This design was run with modified .lib files in place of the original ASAP7 PDK's. Gate delays, capacitances and power were changed (see the excerpt below), so these are not the results of the original ASAP7. The PDK's .lef, .gds and wire RC files are unchanged.

<file path="src/rtl/video_timing_gen.sv">
// Parametrised video timing generator: pixel clock-enable divider, sync/blank timing,
// pixel coordinates, line/frame strobes and four selectable test patterns.
module video_timing_gen #(
  parameter int   H_ACTIVE  = 640,
  parameter int   H_FP      = 16,
  parameter int   H_SYNC    = 96,
  parameter int   H_BP      = 48,
  parameter int   V_ACTIVE  = 480,
  parameter int   V_FP      = 11,
  parameter int   V_SYNC    = 2,
  parameter int   V_BP      = 31,
  parameter logic HSYNC_POL = 1'b0,
  parameter logic VSYNC_POL = 1'b0,
  parameter int   PIX_DIV   = 4,
  parameter int   CNTR_W    = 12
) (
  input  logic              vo_clk,
  input  logic              vo_reset,
  input  logic [1:0]        pattern_sel,
  input  logic [23:0]       fg_color,
  output logic              pix_ce,
  output logic [CNTR_W-1:0] pix_x,
  output logic [CNTR_W-1:0] pix_y,
  output logic              line_start,
  output logic              frame_start,
  output logic              vo_hsync,
  output logic              vo_vsync,
  output logic              vo_blank_,
  output logic [7:0]        vo_r,
  output logic [7:0]        vo_g,
  output logic [7:0]        vo_b
);

  localparam int H_TOTAL = H_ACTIVE + H_FP + H_SYNC + H_BP;
  localparam int V_TOTAL = V_ACTIVE + V_FP + V_SYNC + V_BP;
  localparam int DIV_W   = (PIX_DIV > 1) ? $clog2(PIX_DIV) : 1;
  localparam int BAR_W   = CNTR_W + 3;

  localparam logic [DIV_W-1:0]  DIV_LAST = DIV_W'(PIX_DIV - 1);
  localparam logic [CNTR_W-1:0] H_ACT_C  = CNTR_W'(H_ACTIVE);
  localparam logic [CNTR_W-1:0] H_SYNC_S = CNTR_W'(H_ACTIVE + H_FP);
  localparam logic [CNTR_W-1:0] H_SYNC_E = CNTR_W'(H_ACTIVE + H_FP + H_SYNC);
  localparam logic [CNTR_W-1:0] H_LAST   = CNTR_W'(H_TOTAL - 1);
  localparam logic [CNTR_W-1:0] V_ACT_C  = CNTR_W'(V_ACTIVE);
  localparam logic [CNTR_W-1:0] V_SYNC_S = CNTR_W'(V_ACTIVE + V_FP);
  localparam logic [CNTR_W-1:0] V_SYNC_E = CNTR_W'(V_ACTIVE + V_FP + V_SYNC);
  localparam logic [CNTR_W-1:0] V_LAST   = CNTR_W'(V_TOTAL - 1);
  localparam logic [BAR_W-1:0]  BAR_DIV  = BAR_W'(H_ACTIVE);

  typedef enum logic [1:0] {
    PAT_GRAD  = 2'd0,
    PAT_BARS  = 2'd1,
    PAT_CHECK = 2'd2,
    PAT_SOLID = 2'd3
  } pattern_e;

  logic [DIV_W-1:0]  div_q, div_d;
  logic [CNTR_W-1:0] col_q, col_d, line_q, line_d;
  pattern_e          pat_q, pat_d;
  logic              ce_s, col_wrap_s, first_s, active_s, hs_act_s, vs_act_s;
  logic [BAR_W-1:0]  bar_s;
  logic [2:0]        bar_rgb_s;
  logic [23:0]       rgb_s;

  logic [CNTR_W-1:0] pix_x_q, pix_y_q;
  logic              line_start_q, frame_start_q, hsync_q, vsync_q, blank_n_q;
  logic [23:0]       rgb_q;

  // Next-state counters and the pixel value for the current (col, line)
  always_comb begin
    ce_s       = ~vo_reset & (div_q == DIV_W'(0));
    col_wrap_s = (col_q == H_LAST);
    first_s    = (col_q == CNTR_W'(0)) && (line_q == CNTR_W'(0));
    active_s   = (col_q < H_ACT_C) && (line_q < V_ACT_C);
    hs_act_s   = (col_q >= H_SYNC_S) && (col_q < H_SYNC_E);
    vs_act_s   = (line_q >= V_SYNC_S) && (line_q < V_SYNC_E);
    div_d      = (div_q == DIV_LAST) ? DIV_W'(0) : div_q + DIV_W'(1);

    if (col_wrap_s) begin
      col_d = CNTR_W'(0);
      if (line_q == V_LAST) begin
        line_d = CNTR_W'(0);
      end else begin
        line_d = line_q + CNTR_W'(1);
      end
    end else begin
      col_d  = col_q + CNTR_W'(1);
      line_d = line_q;
    end

    // The new selection already applies to pixel (0,0) of the frame that latches it
    if (first_s) begin
      pat_d = pattern_e'(pattern_sel);
    end else begin
      pat_d = pat_q;
    end

    bar_s = {col_q, 3'b000} / BAR_DIV;
    case (bar_s)
      BAR_W'(0): bar_rgb_s = 3'b111;
      BAR_W'(1): bar_rgb_s = 3'b110;
      BAR_W'(2): bar_rgb_s = 3'b011;
      BAR_W'(3): bar_rgb_s = 3'b010;
      BAR_W'(4): bar_rgb_s = 3'b101;
      BAR_W'(5): bar_rgb_s = 3'b100;
      BAR_W'(6): bar_rgb_s = 3'b001;
      default:   bar_rgb_s = 3'b000;
    endcase

    rgb_s = 24'h000000;
    if (active_s) begin
      case (pat_d)
        PAT_GRAD:  rgb_s = {8'hFF, line_q[4:0], 3'b000, col_q[4:0], 3'b000};
        PAT_BARS:  rgb_s = {{8{bar_rgb_s[2]}}, {8{bar_rgb_s[1]}}, {8{bar_rgb_s[0]}}};
        PAT_CHECK: rgb_s = (col_q[3] ^ line_q[3]) ? 24'hFFFFFF : 24'h000000;
        PAT_SOLID: rgb_s = fg_color;
        default:   rgb_s = 24'h000000;
      endcase
    end else begin
      rgb_s = 24'h000000;
    end
  end

  // Divider, counters and the output register stage
  always_ff @(posedge vo_clk) begin
    if (vo_reset) begin
      div_q         <= DIV_W'(0);
      col_q         <= CNTR_W'(0);
      line_q        <= CNTR_W'(0);
      pat_q         <= PAT_GRAD;
      pix_x_q       <= CNTR_W'(0);
      pix_y_q       <= CNTR_W'(0);
      line_start_q  <= 1'b0;
      frame_start_q <= 1'b0;
      hsync_q       <= ~HSYNC_POL;
      vsync_q       <= ~VSYNC_POL;
      blank_n_q     <= 1'b0;
      rgb_q         <= 24'h000000;
    end else begin
      div_q <= div_d;
      if (ce_s) begin
        col_q         <= col_d;
        line_q        <= line_d;
        pat_q         <= pat_d;
        pix_x_q       <= col_q;
        pix_y_q       <= line_q;
        line_start_q  <= (col_q == CNTR_W'(0));
        frame_start_q <= first_s;
        hsync_q       <= hs_act_s ? HSYNC_POL : ~HSYNC_POL;
        vsync_q       <= vs_act_s ? VSYNC_POL : ~VSYNC_POL;
        blank_n_q     <= active_s;
        rgb_q         <= rgb_s;
      end else begin
        line_start_q  <= 1'b0;
        frame_start_q <= 1'b0;
      end
    end
  end

  assign pix_ce      = ce_s;
  assign pix_x       = pix_x_q;
  assign pix_y       = pix_y_q;
  assign line_start  = line_start_q;
  assign frame_start = frame_start_q;
  assign vo_hsync    = hsync_q;
  assign vo_vsync    = vsync_q;
  assign vo_blank_   = blank_n_q;
  assign vo_r        = rgb_q[23:16];
  assign vo_g        = rgb_q[15:8];
  assign vo_b        = rgb_q[7:0];

endmodule

</file>
<file path="config.mk">
export PLATFORM = asap7
export DESIGN_NAME = video_timing_gen
export DESIGN_NICKNAME = d
export VERILOG_FILES = /design/src/rtl/video_timing_gen.sv
export SDC_FILE = /design/constraint.sdc
export NUM_CORES = 1
export LEC_CHECK = 0
export ABC_AREA = 1
export BC_NLDM_LIB_FILES = /design/modified/asap7sc7p5t_AO_RVT_FF_nldm_211120.lib /design/modified/asap7sc7p5t_INVBUF_RVT_FF_nldm_220122.lib /design/modified/asap7sc7p5t_OA_RVT_FF_nldm_211120.lib /design/modified/asap7sc7p5t_SIMPLE_RVT_FF_nldm_211120.lib /design/modified/asap7sc7p5t_SEQ_RVT_FF_nldm_220123.lib
export BUFFER_PORTS_ARGS = -buffer_cell BUFx2_ASAP7_75t_R
export CORE_AREA = 3 3 17.8 16.5
export CORNER = BC
export CTS_CLUSTER_DIAMETER = 5
export CTS_CLUSTER_SIZE = 16
export DETAILED_ROUTE_END_ITERATION = 6
export DIE_AREA = 0 0 20.8 19.5
export PLACE_DENSITY = 0.55
export RECOVER_POWER = 50
export SKIP_CTS_REPAIR_TIMING = 1
export SYNTH_ARGS = -nofsm -noshare
export SYNTH_HDL_FRONTEND = slang
export SYNTH_SLANG_ARGS = --single-unit
</file>
<file path="constraint.sdc">
# times in ps, capacitances in fF
create_clock -name vo_clk -period 370 [get_ports vo_clk]
set_input_delay 55.5 -clock vo_clk [delete_from_list [all_inputs] [get_ports vo_clk]]
set_output_delay 55.5 -clock vo_clk [all_outputs]
set_load 1 [all_outputs]
</file>
<file path="asap7_excerpts/config.mk">
# Excerpt of asap7/config.mk
# A value set with ?= is a default, which the design's own settings replace.
export DONT_USE_CELLS          = *x1p*_ASAP7* *xp*_ASAP7*
export DONT_USE_CELLS          += SDF* ICG*
export IO_PLACER_H             ?= M4
export IO_PLACER_V             ?= M5
export PLACE_DENSITY ?= 0.60
export MIN_ROUTING_LAYER       ?= M2
export MIN_CLK_ROUTING_LAYER   ?= M4
export MAX_ROUTING_LAYER       ?= M7
</file>
<file path="asap7_excerpts/tech.lef">
# Excerpt of asap7/lef/asap7_tech_1x_201209.lef
LAYER M1
  TYPE ROUTING ;
  DIRECTION VERTICAL ;
  PITCH 0.036 ;
  WIDTH 0.018 ;
END M1
LAYER M2
  TYPE ROUTING ;
  DIRECTION HORIZONTAL ;
  WIDTH 0.018 ;
  PITCH 0.045 0.036 ;
END M2
LAYER M3
  TYPE ROUTING ;
  DIRECTION VERTICAL ;
  PITCH 0.036 ;
  WIDTH 0.018 ;
END M3
LAYER M4
  TYPE ROUTING ;
  DIRECTION HORIZONTAL ;
  PITCH 0.048 ;
  WIDTH 0.024 ;
END M4
LAYER M5
  TYPE ROUTING ;
  DIRECTION VERTICAL ;
  PITCH 0.048 ;
  WIDTH 0.024 ;
END M5
LAYER M6
  TYPE ROUTING ;
  DIRECTION HORIZONTAL ;
  PITCH 0.064 ;
  WIDTH 0.032 ;
END M6
LAYER M7
  TYPE ROUTING ;
  DIRECTION VERTICAL ;
  PITCH 0.064 ;
  WIDTH 0.032 ;
  TYPE ROUTING ;
  DIRECTION VERTICAL ;
END M7
# Excerpt of asap7/lef/asap7sc7p5t_28_R_1x_220121a.lef
SITE asap7sc7p5t
  CLASS CORE ;
  SIZE 0.054 BY 0.270 ;
END asap7sc7p5t
</file>
<file path="asap7_excerpts/setRC.tcl">
# Excerpt of asap7/setRC.tcl
# kohm/um and fF/um, for estimates until the routed wires are extracted.
set_layer_rc -layer M2 -resistance 4.62311E-02 -capacitance 1.84542E-01
set_layer_rc -layer M3 -resistance 3.63251E-02 -capacitance 1.53955E-01
set_layer_rc -layer M4 -resistance 2.03083E-02 -capacitance 1.89434E-01
set_layer_rc -layer M5 -resistance 1.93005E-02 -capacitance 1.71593E-01
set_layer_rc -layer M6 -resistance 1.18619E-02 -capacitance 1.76146E-01
set_layer_rc -layer M7 -resistance 1.25311E-02 -capacitance 1.47030E-01
set_wire_rc -signal -resistance 3.23151E-02 -capacitance 1.73323E-01
set_wire_rc -clock -resistance 5.13971E-02 -capacitance 1.44549E-01
</file>
<file path="asap7_excerpts/modified/cells.lib">
/* modified .lib (not the original values) */
/* An excerpt, not the whole library; the values are the modified ones that the flow read. Cells:
   for some kinds of gate, the type with the most total area after synthesis (run 1). It also covers
   part of the worst setup path after layout (run 1). Delay tables are given for some arcs of that
   path, cut to the rows and columns near its slews and loads. Of an arc's conditions, only those
   that set its delay on the path are kept. Further tables are examples, with their first few index
   points only. All files have the units and conditions of the first. Everything else is left out.
   */
/* /design/modified/asap7sc7p5t_AO_RVT_FF_nldm_211120.lib (modified) */
library (asap7sc7p5t_AO_RVT_FF_nldm_211120) {
  delay_model : table_lookup;
  capacitive_load_unit (1,ff);
  leakage_power_unit : "1pW";
  time_unit : "1ps";
  voltage_unit : "1V";
  input_threshold_pct_fall : 50;
  input_threshold_pct_rise : 50;
  nom_voltage : 0.77;
  output_threshold_pct_fall : 50;
  output_threshold_pct_rise : 50;
  slew_lower_threshold_pct_fall : 10;
  slew_lower_threshold_pct_rise : 10;
  slew_upper_threshold_pct_fall : 90;
  slew_upper_threshold_pct_rise : 90;
  lu_table_template (delay_template_7x7_x1) {
    variable_1 : input_net_transition;
    variable_2 : total_output_net_capacitance;
  }
  cell (AO22x1_ASAP7_75t_R) {
    area : 0.13122;
    leakage_power () {
      value : 157.412;
    }
    pin (Y) {
      direction : output;
      function : "(A1 * A2) + (B1 * B2)";
    }
    pin (A1) {
      direction : input;
      capacitance : 0.336248;
      rise_capacitance : 0.336248;
      fall_capacitance : 0.336058;
    }
    pin (A2) {
      direction : input;
      capacitance : 0.365385;
      rise_capacitance : 0.3609;
      fall_capacitance : 0.365385;
    }
    pin (B1) {
      direction : input;
      capacitance : 0.355984;
      rise_capacitance : 0.355984;
      fall_capacitance : 0.351778;
    }
    pin (B2) {
      direction : input;
      capacitance : 0.377564;
      rise_capacitance : 0.377564;
      fall_capacitance : 0.377097;
    }
  }
  cell (AOI211x1_ASAP7_75t_R) {
    area : 0.17496;
    pin (Y) {
      direction : output;
      function : "(!A1 * !B * !C) + (!A2 * !B * !C)";
      timing () {
        related_pin : "A2";
        timing_sense : negative_unate;
        timing_type : combinational;
        cell_fall (delay_template_7x7_x1) {
          index_1 ("40, 80");
          index_2 ("0.72, 1.44");
          values ( \
            "25.6928, 30.616", \
            "33.2356, 39.5248" \
          );
        }
      }
    }
    pin (A1) {
      direction : input;
      capacitance : 0.741774;
      rise_capacitance : 0.734751;
      fall_capacitance : 0.741774;
    }
    pin (A2) {
      direction : input;
      capacitance : 0.80757;
      rise_capacitance : 0.794761;
      fall_capacitance : 0.80757;
    }
    pin (B) {
      direction : input;
      capacitance : 0.789809;
      rise_capacitance : 0.776597;
      fall_capacitance : 0.789809;
    }
    pin (C) {
      direction : input;
      capacitance : 0.858341;
      rise_capacitance : 0.858341;
      fall_capacitance : 0.857004;
    }
  }
}
/* /design/modified/asap7sc7p5t_INVBUF_RVT_FF_nldm_220122.lib (modified) */
library (asap7sc7p5t_INVBUF_RVT_FF_nldm_211120) {
  lu_table_template (delay_template_7x7_x1) {
    variable_1 : input_net_transition;
    variable_2 : total_output_net_capacitance;
  }
  power_lut_template (power_template_7x7_x1) {
    variable_1 : input_transition_time;
    variable_2 : total_output_net_capacitance;
  }
  cell (BUFx2_ASAP7_75t_R) {
    area : 0.0729;
    leakage_power () {
      value : 199.181;
    }
    pin (Y) {
      direction : output;
      function : "A";
      timing () {
        related_pin : "A";
        timing_sense : positive_unate;
        timing_type : combinational;
        cell_rise (delay_template_7x7_x1) {
          index_1 ("5, 10");
          index_2 ("1.44, 2.88");
          values ( \
            "9.88141, 11.6623", \
            "11.0687, 12.8451" \
          );
        }
      }
    }
    pin (A) {
      direction : input;
      capacitance : 0.640517;
      rise_capacitance : 0.640517;
      fall_capacitance : 0.640144;
    }
  }
  cell (INVx1_ASAP7_75t_R) {
    area : 0.04374;
    leakage_power () {
      value : 45.9888;
    }
    pin (Y) {
      direction : output;
      function : "!A";
      timing () {
        related_pin : "A";
        timing_sense : negative_unate;
        timing_type : combinational;
        cell_fall (delay_template_7x7_x1) {
          index_1 ("10, 20, 40, 80, 160");
          index_2 ("0.72, 1.44, 2.88, 5.76");
          values ( \
            "4.90566, 6.58747, 9.43685, 14.9189", \
            "6.17636, 8.43297, 11.9179, 17.6368", \
            "7.76135, 10.8039, 15.5163, 22.6174", \
            "9.63306, 13.7157, 19.9374, 29.5703", \
            "11.6564, 17.1021, 25.4502, 38.0503" \
          );
        }
      }
      internal_power () {
        related_pin : "A";
        rise_power (power_template_7x7_x1) {
          index_1 ("5, 10");
          index_2 ("0.72, 1.44");
          values ( \
            "0.13738, 0.141489", \
            "0.132274, 0.134746" \
          );
        }
      }
    }
    pin (A) {
      direction : input;
      capacitance : 0.772599;
      rise_capacitance : 0.772556;
      fall_capacitance : 0.772599;
    }
  }
}
/* /design/modified/asap7sc7p5t_OA_RVT_FF_nldm_211120.lib (modified) */
library (asap7sc7p5t_OA_RVT_FF_nldm_211120) {
  lu_table_template (delay_template_7x7_x1) {
    variable_1 : input_net_transition;
    variable_2 : total_output_net_capacitance;
  }
  cell (OAI21x1_ASAP7_75t_R) {
    area : 0.11664;
    leakage_power () {
      value : 241.757;
    }
    pin (Y) {
      direction : output;
      function : "(!A1 * !A2) + (!B)";
    }
    pin (A1) {
      direction : input;
      capacitance : 1.16486;
      rise_capacitance : 1.16486;
      fall_capacitance : 1.15142;
    }
    pin (A2) {
      direction : input;
      capacitance : 1.01418;
      rise_capacitance : 1.01295;
      fall_capacitance : 1.01418;
    }
    pin (B) {
      direction : input;
      capacitance : 1.29616;
      rise_capacitance : 1.29557;
      fall_capacitance : 1.29616;
    }
  }
  cell (OAI22x1_ASAP7_75t_R) {
    area : 0.1458;
    pin (Y) {
      direction : output;
      function : "(!A1 * !A2) + (!B1 * !B2)";
      timing () {
        related_pin : "A1";
        timing_sense : negative_unate;
        timing_type : combinational;
        when : "(!A2 * B1 * !B2)";
        cell_rise (delay_template_7x7_x1) {
          index_1 ("20, 40, 80");
          index_2 ("0.72, 1.44");
          values ( \
            "12.5394, 15.4349", \
            "15.577, 19.0532", \
            "20.1424, 24.4588" \
          );
        }
      }
    }
    pin (A1) {
      direction : input;
      capacitance : 1.12578;
      rise_capacitance : 1.11041;
      fall_capacitance : 1.12578;
    }
    pin (A2) {
      direction : input;
      capacitance : 1.25508;
      rise_capacitance : 1.25508;
      fall_capacitance : 1.25418;
    }
    pin (B1) {
      direction : input;
      capacitance : 1.03813;
      rise_capacitance : 1.03683;
      fall_capacitance : 1.03813;
    }
    pin (B2) {
      direction : input;
      capacitance : 1.1743;
      rise_capacitance : 1.1743;
      fall_capacitance : 1.15884;
    }
  }
}
/* /design/modified/asap7sc7p5t_SIMPLE_RVT_FF_nldm_211120.lib (modified) */
library (asap7sc7p5t_SIMPLE_RVT_FF_nldm_250407) {
  lu_table_template (delay_template_7x7) {
    variable_1 : input_net_transition;
    variable_2 : total_output_net_capacitance;
  }
  power_lut_template (power_template_7x7) {
    variable_1 : input_transition_time;
    variable_2 : total_output_net_capacitance;
  }
  cell (AND3x1_ASAP7_75t_R) {
    area : 0.08748;
    cell_leakage_power : 88.9856;
    leakage_power () {
      value : 88.9856;
    }
    pin (Y) {
      direction : output;
      function : "(A * B * C)";
    }
    pin (A) {
      direction : input;
      capacitance : 0.555324;
      rise_capacitance : 0.554559;
      fall_capacitance : 0.555324;
    }
    pin (B) {
      direction : input;
      capacitance : 0.52058;
      rise_capacitance : 0.52058;
      fall_capacitance : 0.511085;
    }
    pin (C) {
      direction : input;
      capacitance : 0.548604;
      rise_capacitance : 0.548604;
      fall_capacitance : 0.538456;
    }
  }
  cell (AND4x1_ASAP7_75t_R) {
    area : 0.10206;
    pin (Y) {
      direction : output;
      function : "(A * B * C * D)";
      timing () {
        related_pin : "A";
        timing_sense : positive_unate;
        timing_type : combinational;
        cell_rise (delay_template_7x7) {
          index_1 ("20, 40, 80, 160");
          index_2 ("1.44, 2.88");
          values ( \
            "26.1671, 31.0801", \
            "30.0821, 35.1377", \
            "35.6977, 40.6517", \
            "43.9662, 49.0008" \
          );
        }
      }
    }
    pin (A) {
      direction : input;
      capacitance : 0.558952;
      rise_capacitance : 0.55793;
      fall_capacitance : 0.558952;
    }
    pin (B) {
      direction : input;
      capacitance : 0.52178;
      rise_capacitance : 0.52178;
      fall_capacitance : 0.512819;
    }
    pin (C) {
      direction : input;
      capacitance : 0.520294;
      rise_capacitance : 0.520294;
      fall_capacitance : 0.510537;
    }
    pin (D) {
      direction : input;
      capacitance : 0.535548;
      rise_capacitance : 0.535548;
      fall_capacitance : 0.525171;
    }
  }
  cell (NAND2x1_ASAP7_75t_R) {
    area : 0.08748;
    cell_leakage_power : 118.297;
    leakage_power () {
      value : 118.297;
    }
    pin (Y) {
      direction : output;
      function : "(!A) + (!B)";
      timing () {
        related_pin : "A";
        timing_sense : negative_unate;
        timing_type : combinational;
        cell_rise (delay_template_7x7) {
          index_1 ("5, 10, 20");
          index_2 ("0.72, 1.44");
          values ( \
            "7.44474, 9.36691", \
            "9.01822, 10.9519", \
            "11.8025, 14.1033" \
          );
        }
      }
      internal_power () {
        related_pin : "B";
        rise_power (power_template_7x7) {
          index_1 ("5, 10, 20");
          index_2 ("0.72, 1.44, 2.88");
          values ( \
            "0.191654, 0.20954, 0.225905", \
            "0.1748, 0.190318, 0.208367", \
            "0.168841, 0.178125, 0.190579" \
          );
        }
      }
    }
    pin (A) {
      direction : input;
      capacitance : 0.884764;
      rise_capacitance : 0.884764;
      fall_capacitance : 0.857154;
    }
    pin (B) {
      direction : input;
      capacitance : 0.886051;
      rise_capacitance : 0.884731;
      fall_capacitance : 0.886051;
    }
  }
  cell (NOR2x1_ASAP7_75t_R) {
    area : 0.08748;
    cell_leakage_power : 61.011;
    leakage_power () {
      value : 61.011;
    }
    pin (Y) {
      direction : output;
      function : "(!A * !B)";
      timing () {
        related_pin : "B";
        timing_sense : negative_unate;
        timing_type : combinational;
        cell_fall (delay_template_7x7) {
          index_1 ("20, 40, 80");
          index_2 ("0.72, 1.44");
          values ( \
            "6.78392, 8.79841", \
            "8.55947, 11.178", \
            "10.9084, 14.3535" \
          );
        }
      }
    }
    pin (A) {
      direction : input;
      capacitance : 1.18749;
      rise_capacitance : 1.1475;
      fall_capacitance : 1.18749;
    }
    pin (B) {
      direction : input;
      capacitance : 1.20357;
      rise_capacitance : 1.20357;
      fall_capacitance : 1.20143;
    }
  }
  cell (OR5x1_ASAP7_75t_R) {
    area : 0.11664;
    cell_leakage_power : 135.524;
    leakage_power () {
      value : 135.524;
    }
    pin (Y) {
      direction : output;
      function : "(A) + (B) + (C) + (D) + (E)";
      timing () {
        related_pin : "B";
        timing_sense : positive_unate;
        timing_type : combinational;
        cell_fall (delay_template_7x7) {
          index_1 ("5, 10, 20");
          index_2 ("0.72, 1.44, 2.88");
          values ( \
            "22.6476, 25.2546, 29.4731", \
            "23.4318, 26.0315, 30.2578", \
            "25.1294, 27.7313, 31.9459" \
          );
        }
      }
    }
    pin (A) {
      direction : input;
      capacitance : 0.55032;
      rise_capacitance : 0.55032;
      fall_capacitance : 0.548473;
    }
    pin (B) {
      direction : input;
      capacitance : 0.506804;
      rise_capacitance : 0.495751;
      fall_capacitance : 0.506804;
    }
    pin (C) {
      direction : input;
      capacitance : 0.50486;
      rise_capacitance : 0.493271;
      fall_capacitance : 0.50486;
    }
    pin (D) {
      direction : input;
      capacitance : 0.505254;
      rise_capacitance : 0.492765;
      fall_capacitance : 0.505254;
    }
    pin (E) {
      direction : input;
      capacitance : 0.5448;
      rise_capacitance : 0.531515;
      fall_capacitance : 0.5448;
    }
  }
  cell (XOR2x2_ASAP7_75t_R) {
    area : 0.16038;
    cell_leakage_power : 217.654;
    leakage_power () {
      value : 217.654;
    }
    pin (Y) {
      direction : output;
      function : "(A * !B) + (!A * B)";
      timing () {
        related_pin : "A";
        timing_sense : non_unate;
        timing_type : combinational;
        cell_rise (delay_template_7x7) {
          index_1 ("5, 10");
          index_2 ("1.44, 2.88");
          values ( \
            "19.0114, 21.1391", \
            "20.2191, 22.3502" \
          );
        }
      }
    }
    pin (A) {
      direction : input;
      capacitance : 0.926118;
      rise_capacitance : 0.854409;
      fall_capacitance : 0.926118;
    }
    pin (B) {
      direction : input;
      capacitance : 1.00602;
      rise_capacitance : 1.00602;
      fall_capacitance : 0.999936;
    }
  }
}
/* /design/modified/asap7sc7p5t_SEQ_RVT_FF_nldm_220123.lib (modified) */
library (asap7sc7p5t_SEQ_RVT_FF_nldm_220123) {
  lu_table_template (delay_template_7x7) {
    variable_1 : input_net_transition;
    variable_2 : total_output_net_capacitance;
  }
  power_lut_template (passive_power_template_7x1) {
    variable_1 : input_transition_time;
  }
  cell (DFFHQNx1_ASAP7_75t_R) {
    area : 0.2916;
    leakage_power () {
      value : 213.991;
    }
    pin (QN) {
      direction : output;
      function : "IQN";
      timing () {
        related_pin : "CLK";
        timing_sense : non_unate;
        timing_type : rising_edge;
        cell_rise (delay_template_7x7) {
          index_1 ("10, 20, 40");
          index_2 ("5.76, 11.52");
          values ( \
            "56.4019, 73.3315", \
            "59.1361, 76.0505", \
            "63.0676, 79.9818" \
          );
        }
      }
    }
    pin (CLK) {
      direction : input;
      capacitance : 0.553331;
      rise_capacitance : 0.548496;
      fall_capacitance : 0.553331;
      internal_power () {
        when : "(!D * !QN)";
        fall_power (passive_power_template_7x1) {
          index_1 ("5, 10, 20");
          values ( \
            "0.445262, 0.441668, 0.438469" \
          );
        }
      }
    }
    pin (D) {
      direction : input;
      capacitance : 0.658631;
      rise_capacitance : 0.658631;
      fall_capacitance : 0.656411;
    }
    ff (IQN,IQNN) {
      clocked_on : "CLK";
      next_state : "!D";
    }
  }
}
</file>
Results with the modified .lib:
# == After elaboration in Yosys (flattened, before gate mapping) ==
# Cells that the tools add are included.
# W data, S select, Z words.
# word_totals
reg_bits,81
inputBits,28
output_inout_bits,54
wordCells,59
# classes
n_addsub,3
n_div,1
magnitude_cmp,6
n_eq_ne,12
mux,9
bitwise,4
reduce_logical,12
# ops
op,count
$pmux W24 S4,1
$mux W24,2
$eq A15 B3 Y1 const B,3
$eq A15 B2 Y1 const B,2
$add A12 B1 Y12 const B,2
$eq A12 B10 Y1 const B,2
$logic_not A12 Y1,2
$lt A12 B10 Y1 const B,2
$lt A12 B9 Y1 const B,2
$mux W12,2
$pmux W3 S7,1
$div A15 B10 Y15 const B,1
$eq A15 B1 Y1 const B,1
$logic_not A15 Y1,1
$ge A12 B10 Y1 const B,1
$ge A12 B9 Y1 const B,1
$eq A2 B2 Y1 const B,3
$logic_and A1 B1 Y1,4
$logic_not A2 Y1,2
$reduce_or A2 Y1,2
$add A2 B1 Y2 const B,1
$eq A2 B1 Y1 const B,1
$mux W1,2
$mux W2,1
other kinds (4),5

# == Logic depth before layout (Yosys ltp) ==
# Gate-level depths: netlist (run 1).
# depth
ltp_word,6
mapped_depth,21
ltp_nobuf,21

# == Least setup slack after synthesis (run 1) ==
# Ideal clock, no wire load.
# synth_timing
path_type,reg2reg
startpoint,register col_q[9]
endpoint,register rgb_q[3]
setup_ps,16.3
arrival_time_ps,273.2
required_time_ps,353.7
path_slack_ps,80.5
path_stages_with_launch,21
n_path_buf,0
period_less_slack_ps,289.5
path_cell_list,DFFHQNx1 -> INVx3 -> NOR3x1 -> NOR3x1 -> NOR2x2 -> NOR2x2 -> NOR2x1 -> NOR3x1 -> NOR2x1 -> NOR2x1 -> NOR2x2 -> XOR2x1 -> NOR2x2 -> NOR2x2 -> XOR2x1 -> NAND2x1 -> OR2x2 -> NAND2x2 -> NAND2x1 -> NAND2x1 -> NAND2x1
# synth_via
elab_chain_len,6
word_cells_on_any_way,20
classes_between,1 x div; 1 x order compare; 9 x eq/ne; 4 x mux; 5 x reduce/logical
# synth_lines
element,line_no,rtl
from (decl),58,"logic [CNTR_W-1:0] col_q, col_d, line_q, line_d;"
from (signal assigned),142,col_q <= col_d;
branches (longest 5 deep; another with $div A15 B10 Y15),-,
$mux W24 *,111,if (active_s) begin
to (signal assigned),152,rgb_q <= rgb_s;
to (decl),67,logic [23:0] rgb_q;
# Every way passes the cells marked *.
# A chain may end at the register's enable or synchronous reset.

# == Worst setup path after layout (run 1) ==
# layout_timing
startpoint,register col_q[11]
endpoint,register rgb_q[12]
# The elaborated chain is that of the path after synthesis.

# == Use of the excerpt's cells after synthesis (run 1) ==
# synth_cells_by_type
lib_cell,count,total_area_um2
DFFHQNx1,81,23.620
NAND2x1,75,6.561
INVx1,101,4.418
NOR2x1,46,4.024
AND3x1,39,3.412
AO22x1,19,2.493
AOI211x1,7,1.225
OAI21x1,10,1.166
OAI22x1,8,1.166
BUFx2,15,1.094
XOR2x2,6,0.962
OR5x1,5,0.583
AND4x1,1,0.102
types not in the excerpt (20),97,10.950
total,510,61.775

# == Slew, load and delay along the final worst setup path (run 1) ==
# Extracted parasitics: loads include the wires, and delays are computed at the effective capacitance, not at the whole load.
# layout_path_start
path_type,reg2reg
launch_clk_at_ps,36.2
# layout_arcs
lib_cell,arc,edges,wire_delay_in_ps,input_transition_ps,fanout,load_fF,cell_delay_ps
DFFHQNx1,CLK->QN,rise->rise,0.0,14.4,5,6.87,60.7
AND4x1,A->Y,rise->rise,0.5,52.6,3,2.12,34.1
INVx1,A->Y,rise->fall,0.1,20.0,1,0.60,5.8
OR5x1,B->Y,fall->fall,0.0,6.6,2,2.51,28.5
NOR2x1,A->Y,fall->rise,0.2,17.5,4,4.04,14.2
NOR2x1,B->Y,rise->fall,0.2,22.1,1,1.03,7.8
AOI21x1,B->Y,fall->rise,0.0,8.5,11,8.97,36.9
INVx1,A->Y,rise->fall,0.7,73.9,2,2.57,17.9
NOR2x1,B->Y,fall->rise,0.2,23.7,16,15.92,37.8
AOI211x1,A2->Y,rise->fall,2.4,78.2,1,1.37,38.5
OAI22x1,A1->Y,fall->rise,0.1,43.9,1,0.80,16.4
# layout_capture
arrival_time_ps,339.4
required_time_ps,393.9
path_slack_ps,54.5

Results with the modified .lib:
==> flow_metrics.tcl, run 1 <==
set metrics [dict create \
    ys_seq_area_share_pct 38.2 \
    multi_input_area_sq_um 32.1 \
    crit_arrival_ps 339 \
    syn_to_final_growth_pct 15.6 \
    num_rows 49 \
    start_util_pct 31.7 \
    synth_top_area_cell "DFFHQNx1" \
    regArea_sq_um 23.6 \
    antenna_left 0 \
    cts_tree "built" \
    holdCritPathClass "in -> reg" \
    reg2reg_to "rgb_q[12]" \
    start_kind "flip-flop" \
    finalSetupViolCount 0 \
    routed-via-count 4394 \
    grt_use_total_pct 4.52 \
    max_slew_margin_pct 65.9 \
    yosys.area_share.xor_xnor_pct 2.12 \
    drtPass1Iterations 4 \
    leakage_nw 74.2 \
    status "finished, final reports clean" \
    synth_comb_area_leader "simple AND/OR/NAND/NOR gates" \
    cp-end-kind "flip-flop" \
    rsz0062_at_grt "false" \
    synthCells 510 \
    antenna_cells 0 \
    critical_path.most_common_cell "NOR2x1" \
    rr_worst_depth 10 \
    power_per_cell_area_nw_per_um2 7850 \
    postSynthAreaPerCell_sq_um 0.121 \
    place_hpwl_microns 1220 \
    synth_top_area_share_pct 38.2 \
    clk_path_buf_depth 2 \
    htreeDepth 3 \
    slowest_delay_ps 61 \
    fin_nets 617 \
    path_clk_slew_ps 15 \
    core-area_sq_um 195 \
    synth_fa_ha_area_share_pct 0 \
    gp_congestion 0.530 \
    ys_warn_count 1 \
    startpoint "col_q[11]" \
    first_global_vias 4079 \
    critPathKind "reg -> reg" \
    setup_tns_ps 0 \
    crit_required_ps 394 \
    synth-simple-area-share_pct 32.5 \
    utilization_pct 36.6 \
    vias_per_cell 6.35 \
    ys_ff_latch 81 \
    cp-endpoint "rgb_q[12]" \
    clk-insertion-delay-late_ps 38 \
    dieArea_sq_um 406 \
    drv_cap 0 \
    die_y_microns 19.5 \
    cts.sink_count 81 \
    worstPathCellList "AND4x1 > INVx1 > OR5x1 > NOR2x1 > NOR2x1 > AOI21x1 > INVx1 > NOR2x1 > AOI211x1 > OAI22x1" \
    root_buffer "BUFx4" \
    first_iter_violations 59 \
    synth_area_sq_um 61.8 \
    finalClockSkew_ps 2.97 \
    period_share_pct 85.3 \
    wl_microns 1520 \
    synth_cell_type_count 33 \
    die_w_microns 20.8 \
    min_period_ps 316 \
    grt_pass1_wl_microns 2310 \
    holdCritStartpoint "vo_reset" \
    io_pins 82 \
    synth_compound_area_share_pct 17.3 \
    drive_above_1_share_pct 24.9 \
    drc 0 \
    vdd_ir_drop_max_uv 2310 \
    cts_buffers 9 \
    slew_viol_final 0 \
    hold_violations 0 \
    rr_startpoint "col_q[11]" \
    wire_per_inst_microns 2.20 \
    grt_overflow 0 \
    slowest_stage "DFFHQNx1" \
    port_buffers 81 \
    synth_fp_nets 538 \
    grt_start_max_net_pins 28 \
    cp_max_fo 16 \
    fillers 960 \
    clock.fmax_mhz 3170 \
    ff2ff_setup_slack_ps 54 \
    tightest_slew_ps 109 \
    synth_area_leaders "DFFHQNx1, NAND2x1, INVx1" \
]
-- sequential cells by signal (all words and copies together) (netlist names) --
register     flops
frame_start      1
line_start       1
pix_y           12
col_q           12
vo_hsync         1
line_q          12
rgb_q           24
vo_vsync         1
pix_x           12
vo_blank_        1
div_q            2
pat_q            2
-- cells in the final DEF, fill, tap and decap left out, types with 10 or more instances in the layout --
cell	n
AND3x1	39
AO22x1	19
NOR3x1	15
AO21x1	19
BUFx2	84
NAND2x1	75
NOR2x1	46
OA21x2	11
AOI21x1	10
INVx1	102
AND2x2	12
DFFHQNx1	81
OAI21x1	10
-- kinds of logic (layout without fill, tap and decap cells) --
logic type      Yosys count  count (layout)
simple gates            208             208
buf+inv                 123             207
compound gates           90              90
flops                    81              81
xor+xnor                  8               8
-- per-layer routing --
metal | wire length [microns] | part of all wire [%] | global-route usage (%) | up-vias
M1 | - | - | - | 1780
M2 | 633 | 42 | 10.1 | 2366
M3 | 647 | 43 | 7.93 | 207
M4 | 180 | 12 | 2.72 | 41
M5 | 58 | 3.8 | 1.40 | 0
M6 | 0 | 0 | 0 | 0
M7 | 0 | 0 | 0 | -
-- per-stage QoR --
step                instance area [sq um]  hold WS, ps  setup slack (ps)  cells  total power [W]
global placement                     69.6         40.3              57.7    676         0.000372
global route                         71.4         26.2              37.8    692         0.000586
finish                               71.4         27.6              54.5    692         0.000561
detailed placement                   69.6         40.2              52.8    676         0.000373
CTS                                  71.4         27.0              52.1    692         0.000569
floorplan                            61.8         38.9              80.5    510         0.000342
-- worst min path at each step --
stage / endpoint / slack, ps / cells past startpoint
2_1_floorplan: vo_vsync / 39 / 1
3_3_place_gp: rgb_q[12] / 40 / 1
3_5_place_dp: vo_vsync / 40 / 1
4_1_cts: col_q[10] / 27 / 2
5_1_grt: col_q[10] / 26 / 2
6_report: col_q[10] / 28 / 2
-- power breakdown --
group	internal, W	switching, W	leakage [nW]	total [W]
clock network	0.0000702	0.000127	3.35	0.000197
registers	0.000219	0.00000824	18.7	0.000227
logic	0.0000434	0.0000933	52.1	0.000137
-- cells in the mapped netlist --
cell type / n
AO32x1: 2
NOR3x1: 15
NOR2x2: 7
OR4x1: 2
AOI211x1: 7
NAND2x2: 2
OA211x2: 2
INVx1: 101
AOI21x1: 10
AO21x1: 19
OAI21x1: 10
AND2x2: 12
AND5x1: 2
DFFHQNx1: 81
OAI22x1: 8
BUFx6f: 1
AO22x1: 19
XOR2x1: 2
AO21x2: 1
OR2x2: 1
INVx2: 4
INVx4: 1
OR5x1: 5
AOI22x1: 1
AND4x1: 1
INVx3: 1
AND3x2: 1
BUFx2: 15
AND3x1: 39
NAND2x1: 75
XOR2x2: 6
OA21x2: 11
NOR2x1: 46
-- final cells by class --
| type | instances | share of cell area (%) |
|---|---|---|
| Multi-Input combinational cell | 306 | 45.0 |
| Sequential cell | 81 | 33.1 |
| Timing Repair Buffer | 84 | 8.60 |
| Inverter | 107 | 6.72 |
| Tap cell | 98 | 4.00 |
| Clock buffer | 12 | 2.29 |
| Clock inverter | 4 | 0.327 |
-- worst max-delay path, delay by kind of cell, from the launching register on --
family	cells	cell delay (ps)
AO/OA/AOI/OAI	3	92
buffers and inverters	2	24
flip-flops	1	61
AND/OR/NAND/NOR	5	122
No activity file was read; power rests on OpenSTA's default activity.
==> run 2, diff against run 1 <==
--- a/config.mk
+++ b/config.mk
@@ -5,15 +5,14 @@
 export SDC_FILE = /design/constraint.sdc
 export NUM_CORES = 1
 export LEC_CHECK = 0
-export ABC_AREA = 1
 export BC_NLDM_LIB_FILES = /design/modified/asap7sc7p5t_AO_RVT_FF_nldm_211120.lib /design/modified/asap7sc7p5t_INVBUF_RVT_FF_nldm_220122.lib /design/modified/asap7sc7p5t_OA_RVT_FF_nldm_211120.lib /design/modified/asap7sc7p5t_SIMPLE_RVT_FF_nldm_211120.lib /design/modified/asap7sc7p5t_SEQ_RVT_FF_nldm_220123.lib
 export BUFFER_PORTS_ARGS = -buffer_cell BUFx2_ASAP7_75t_R
-export CORE_AREA = 3 3 17.8 16.5
+export CORE_AREA = 2.5 2.5 17.3 16.1
 export CORNER = BC
 export CTS_CLUSTER_DIAMETER = 5
 export CTS_CLUSTER_SIZE = 16
 export DETAILED_ROUTE_END_ITERATION = 6
-export DIE_AREA = 0 0 20.8 19.5
+export DIE_AREA = 0 0 19.8 18.6
 export PLACE_DENSITY = 0.55
 export RECOVER_POWER = 50
 export SKIP_CTS_REPAIR_TIMING = 1
Results with the modified .lib:
==> run 2 against run 1 <==
Compared with the run above:
- routed wire length fell by 5.7%
- critical path depth fell by 2
- global-route usage rose by 0.11 points
- die area fell by 9.2%
- setup slack improved by 0.16 ps
- clock skew barely moved
- utilization fell by 1.1 points
- first-iteration DRC count rose by 100%
- area after synthesis rose by 0.47%
- clock power rose by 3%
- synthesized cell count fell by 5.1%
- critical endpoint is now rgb_q[7]
- largest power group unchanged
==> flow_metrics.tcl, run 2 <==
set metrics [dict create \
    status "finished, final reports clean" \
    place_hpwl_microns 1090 \
    rsz0062_at_grt "false" \
    regMostFlops "rgb_q" \
    cts_buffers 9 \
    drc 0 \
    ys_seq_area_share_pct 38.1 \
    wl_microns 1430 \
    clk_path_buf_depth 2 \
    ys_warn_count 1 \
    top_usage_layer "M2" \
    die_y_microns 18.6 \
    antenna_cells 0 \
    cp_max_fo 15 \
    die_w_microns 19.8 \
    critical_path.most_common_cell "AND5x2" \
    stdcell_area_sq_um 69.2 \
    syn_to_final_growth_pct 11.6 \
    slowest_stage "DFFHQNx1" \
    leakage_nw 76.7 \
    async_flop_share_pct 0 \
    grt_overflow 0 \
    synth_area_sq_um 62.1 \
    grt_start_max_net_pins 36 \
    min_period_ps 315 \
    postSynthAreaPerCell_sq_um 0.128 \
    first_iter_violations 120 \
    place_area_sq_um 67.6 \
    fin_nets 561 \
    wire_per_inst_microns 2.25 \
    grt_pass1_wl_microns 2180 \
    holdCritPathClass "in -> reg" \
    slowest_delay_ps 74 \
    instances_no_fill 636 \
    clk-insertion-delay-late_ps 38 \
    vdd_ir_drop_max_uv 1800 \
    setup_tns_ps 0 \
    synth_most_common_cell "DFFHQNx1" \
    port_buffers 81 \
    htreeDepth 3 \
    start_util_pct 31.8 \
    synth_cell_type_count 40 \
    start_kind "flip-flop" \
    synth_fp_nets 512 \
    critPathKind "reg -> reg" \
    hold_violations 0 \
    grt_use_total_pct 4.63 \
    synth_ff_type "DFFHQNx1" \
    root_buffer "BUFx4" \
    core-area_sq_um 195 \
    crit_family "simple AND/OR/NAND/NOR gates" \
    cts.sink_count 81 \
    slew_viol_final 0 \
    post-place-cells 620 \
    crit_arrival_ps 345 \
    layout_common_cells "BUFx2, DFFHQNx1, INVx1" \
    ys_ff_latch 81 \
    use_m3_pct 8.91 \
    largest_reg_flops 24 \
    num_rows 49 \
    worstPathCellList "AND5x2 > AND5x1 > AND5x2 > AOI21x1 > OR4x1 > AO221x2 > NAND2x1 > AO21x2" \
    clock.fmax_mhz 3170 \
    finalSetupViolCount 0 \
    io_pins 82 \
    antenna_left 0 \
    layout_commonest_cell "BUFx2" \
    drtPass1Iterations 3 \
    synth_top_area_cell "DFFHQNx1" \
    fillers 961 \
    m2_usage_pct 10.4 \
    max_slew_margin_pct 47.3 \
    dieArea_sq_um 368 \
    drv_cap 0 \
    synthCells 484 \
    synth_commonest_cells "DFFHQNx1, INVx1, BUFx2, AO21x1" \
    cp_num_buf_inv 0 \
    drive_above_1_share_pct 31.0 \
    synth_top_area_share_pct 38.1 \
    tightest_slew_ps 169 \
    gp_congestion 0.535 \
    cts_tree "built" \
    crit_required_ps 400 \
    synth_area_leaders "DFFHQNx1, INVx1, BUFx2" \
    period_share_pct 85.2 \
    grtUsagem4_pct 1.23 \
    cp-end-kind "flip-flop" \
    routed-via-count 4454 \
    path_clk_slew_ps 17 \
    first_global_vias 4109 \
    power_per_cell_area_nw_per_um2 7970 \
    hold_slack_ps 25.7 \
    finalClockSkew_ps 2.99 \
    vias_per_cell 7.00 \
]
-- run 2: cell types whose count changed after synthesis, moves of 19 or more --
cell and delta:
OR3x1 +22, NAND2x1 -51, NOR2x1 -35, AO32x1 +19, INVx1 -30, BUFx2 +27
-- run 2: power breakdown --
part | total [W] | switching [W] | internal, W
Clock | 0.000202 | 0.000135 | 0.0000667
Combinational | 0.000118 | 0.0000683 | 0.0000498
Sequential | 0.000231 | 0.0000115 | 0.000220
-- run 2: kinds of logic after synthesis --
kind of cell,synth area share (%)
buffers and inverters,11.3
DFF,38.1
AOI/OAI and AO/OA,25.6
xor gates and xnor gates,3.10
and+or+nand+nor,21.3
adders and majority gates,0.634
-- run 2: stage by stage --
step	utilization (%)	total power (W)	setup slack [ps]
floorplan	-	0.000333	83.7
global placement	34.6	0.000358	58.8
detailed placement	34.6	0.000360	53.4
CTS	35.6	0.000557	57.0
global route	35.5	0.000575	45.2
finish	35.5	0.000552	54.7
-- run 2: worst reg2reg max path: stages, from the launching register on --
cell      delay (ps)
DFFHQNx1          74
AND5x2            36
AND5x1            42
AND5x2            33
AOI21x1           11
OR4x1             25
AO221x2           42
NAND2x1           20
AO21x2            24
-- run 2: routing by layer --
metal	vias to the layer above	wire, microns
M5	0	66
M7	-	0
M1	1776	-
M6	0	0
M2	2420	612
M4	56	100
M3	202	653
-- run 2: final cells by class --
| type | count | area, sq um | area share (%) |
|---|---|---|---|
| repair buffers | 88 | 6.50 | 9.39 |
| clock buffers | 12 | 1.49 | 2.15 |
| multi-input cells | 281 | 31.2 | 45.1 |
| clock inverters | 4 | 0.379 | 0.547 |
| flip-flops and latches | 81 | 23.6 | 34.1 |
| inverters | 72 | 3.16 | 4.57 |
| well taps | 98 | 2.86 | 4.13 |
-- run 2: worst paths after layout --
path	start	to	slack, ps	depth (start not counted)
hold / removal	vo_reset	line_q[6]	26	2
setup / recovery	col_q[10]	rgb_q[7]	55	8
hold reg to reg	pix_x[1]	pix_x[1]	40	1
setup reg to reg	col_q[10]	rgb_q[7]	55	8
==> run 3, diff against run 2 <==
--- a/config.mk
+++ b/config.mk
@@ -9,6 +9,7 @@
 export BUFFER_PORTS_ARGS = -buffer_cell BUFx2_ASAP7_75t_R
 export CORE_AREA = 2.5 2.5 17.3 16.1
 export CORNER = BC
+export CTS_BUF_LIST = BUFx8_ASAP7_75t_R
 export CTS_CLUSTER_DIAMETER = 5
 export CTS_CLUSTER_SIZE = 16
 export DETAILED_ROUTE_END_ITERATION = 6
Results with the modified .lib:
==> run 3 against run 2 <==
Compared with the run above:
- cell count is the same
- clock skew shrank 0.77 ps
- sequential cell count is the same
- cell area grew 0.57%
- utilization grew 0.20 points
- via count shrank 0.31%
- combinational power is essentially flat
- clock power grew 11%
- non-clock buffer count is the same
- sequential power is essentially flat
- sequential share of layout area shrank 0.19 points
- critical path type unchanged
- largest power group unchanged
- highest routed layer unchanged
==> flow_metrics.tcl, run 3 (synthesis gave the netlist of run 2 again) <==
set metrics [dict create \
    drv_cap 0 \
    place_hpwl_microns 1090 \
    crit_arrival_ps 338 \
    hold_slack_ps 32.9 \
    holdCritPathClass "in -> reg" \
    path_clk_slew_ps 12 \
    crit_required_ps 393 \
    layout_commonest_cell "BUFx2" \
    dieArea_sq_um 368 \
    core-area_sq_um 195 \
    routed-via-count 4440 \
    layout_common_cells "BUFx2, DFFHQNx1, INVx1" \
    syn_to_final_growth_pct 12.2 \
    start_util_pct 31.8 \
    root_buffer "BUFx8" \
    grt_start_max_net_pins 36 \
    die_y_microns 18.6 \
    finalSetupViolCount 0 \
    power_w 0.000575 \
    port_buffers 81 \
    leakage_nw 77.5 \
    power_per_cell_area_nw_per_um2 8260 \
    antenna_cells 0 \
    vdd_ir_drop_max_uv 1830 \
    num_rows 49 \
    first_global_vias 4108 \
    clock.fmax_mhz 3180 \
    regMostFlops "rgb_q" \
    p_clk_share_pct 39.0 \
    htreeDepth 3 \
    min_period_ps 315 \
    largest_reg_flops 24 \
    p_sw_share_pct 38.4 \
    post-place-cells 620 \
    fin_nets 561 \
    max_slew_margin_pct 47.2 \
    place_area_sq_um 67.6 \
    status "finished, final reports clean" \
    antenna_left 0 \
    wire_per_inst_microns 2.25 \
    clk-insertion-delay-late_ps 32 \
    drtPass1Iterations 4 \
    slew_viol_final 0 \
    clk_path_buf_depth 2 \
    cts_tree "built" \
    setup_tns_ps 0 \
    switching_power_w 0.000221 \
    instances_no_fill 636 \
    power_frac_comb_pct 20.5 \
    grt_overflow 0 \
    first_iter_violations 134 \
    cts.sink_count 81 \
    seqPwrFrac_pct 40.4 \
    cp-end-kind "flip-flop" \
    gp_congestion 0.535 \
    p_int_w 0.000354 \
    critPathKind "reg -> reg" \
    tightest_slew_ps 169 \
    rsz0062_at_grt "false" \
    stdcell_area_sq_um 69.6 \
    hold_violations 0 \
    cp_max_fo 15 \
    io_pins 82 \
    wl_microns 1430 \
    cts_buffers 9 \
    finalClockSkew_ps 2.22 \
    die_w_microns 19.8 \
    start_kind "flip-flop" \
    drive_above_1_share_pct 30.9 \
    period_share_pct 85.1 \
    vias_per_cell 6.98 \
    drc 0 \
    grt_use_total_pct 4.61 \
    grt_pass1_wl_microns 2180 \
]
## run 3: worst max-delay path, cell delays in order (launching register included)
cell and delay [ps]:
DFFHQNx1 72, AND5x2 36, AND5x1 42, AND5x2 33, AOI21x1 11, OR4x1 25
AO221x2 41, NAND2x1 19, AO21x2 24
## run 3: cell type report
| cell class | instances | area (sq um) |
|---|---|---|
| timing repair buffer | 88 | 6.50 |
| clock inverter | 6 | 0.510 |
| inverter | 72 | 3.16 |
| sequential | 81 | 23.6 |
| clock buffer | 10 | 1.75 |
| multi-input combinational | 281 | 31.2 |
| fill | 955 | 125 |
| tap | 98 | 2.86 |
## run 3: final timing paths
kind              from   endpoint  slack, ps  depth (start not counted)
max          col_q[10]   rgb_q[7]         55                          8
min           vo_reset  line_q[6]         33                          2
max reg2reg  col_q[10]   rgb_q[7]         55                          8
min reg2reg   pix_x[1]   pix_x[1]         40                          1
## run 3: routing by layer
metal	wire, microns	global-route usage [%]	share of wire (%)	up-vias
M6	0	0	0	0
M1	-	-	-	1776
M7	0	0	0	-
M5	72	2.10	5.0	0
M3	646	8.78	45	200
M2	609	10.4	43	2405
M4	99	1.23	6.9	59
## run 3: per-stage QoR
| stage | worst slack [ps] | utilization (%) |
|---|---|---|
| detailed placement | 53.4 | 34.6 |
| floorplan | 83.7 | - |
| CTS | 57.4 | 35.8 |
| global placement | 58.8 | 34.6 |
| global route | 46.6 | 35.7 |
| finish | 55.3 | 35.7 |
## run 3: power by group through the flow
stage	logic [W]	clock network [W]	registers [W]
floorplan	0.0000979	0	0.000235
global placement	0.000119	0	0.000239
detailed placement	0.000121	0	0.000239
CTS	0.000122	0.000227	0.000233
global route	0.000127	0.000237	0.000234
finish	0.000118	0.000224	0.000233
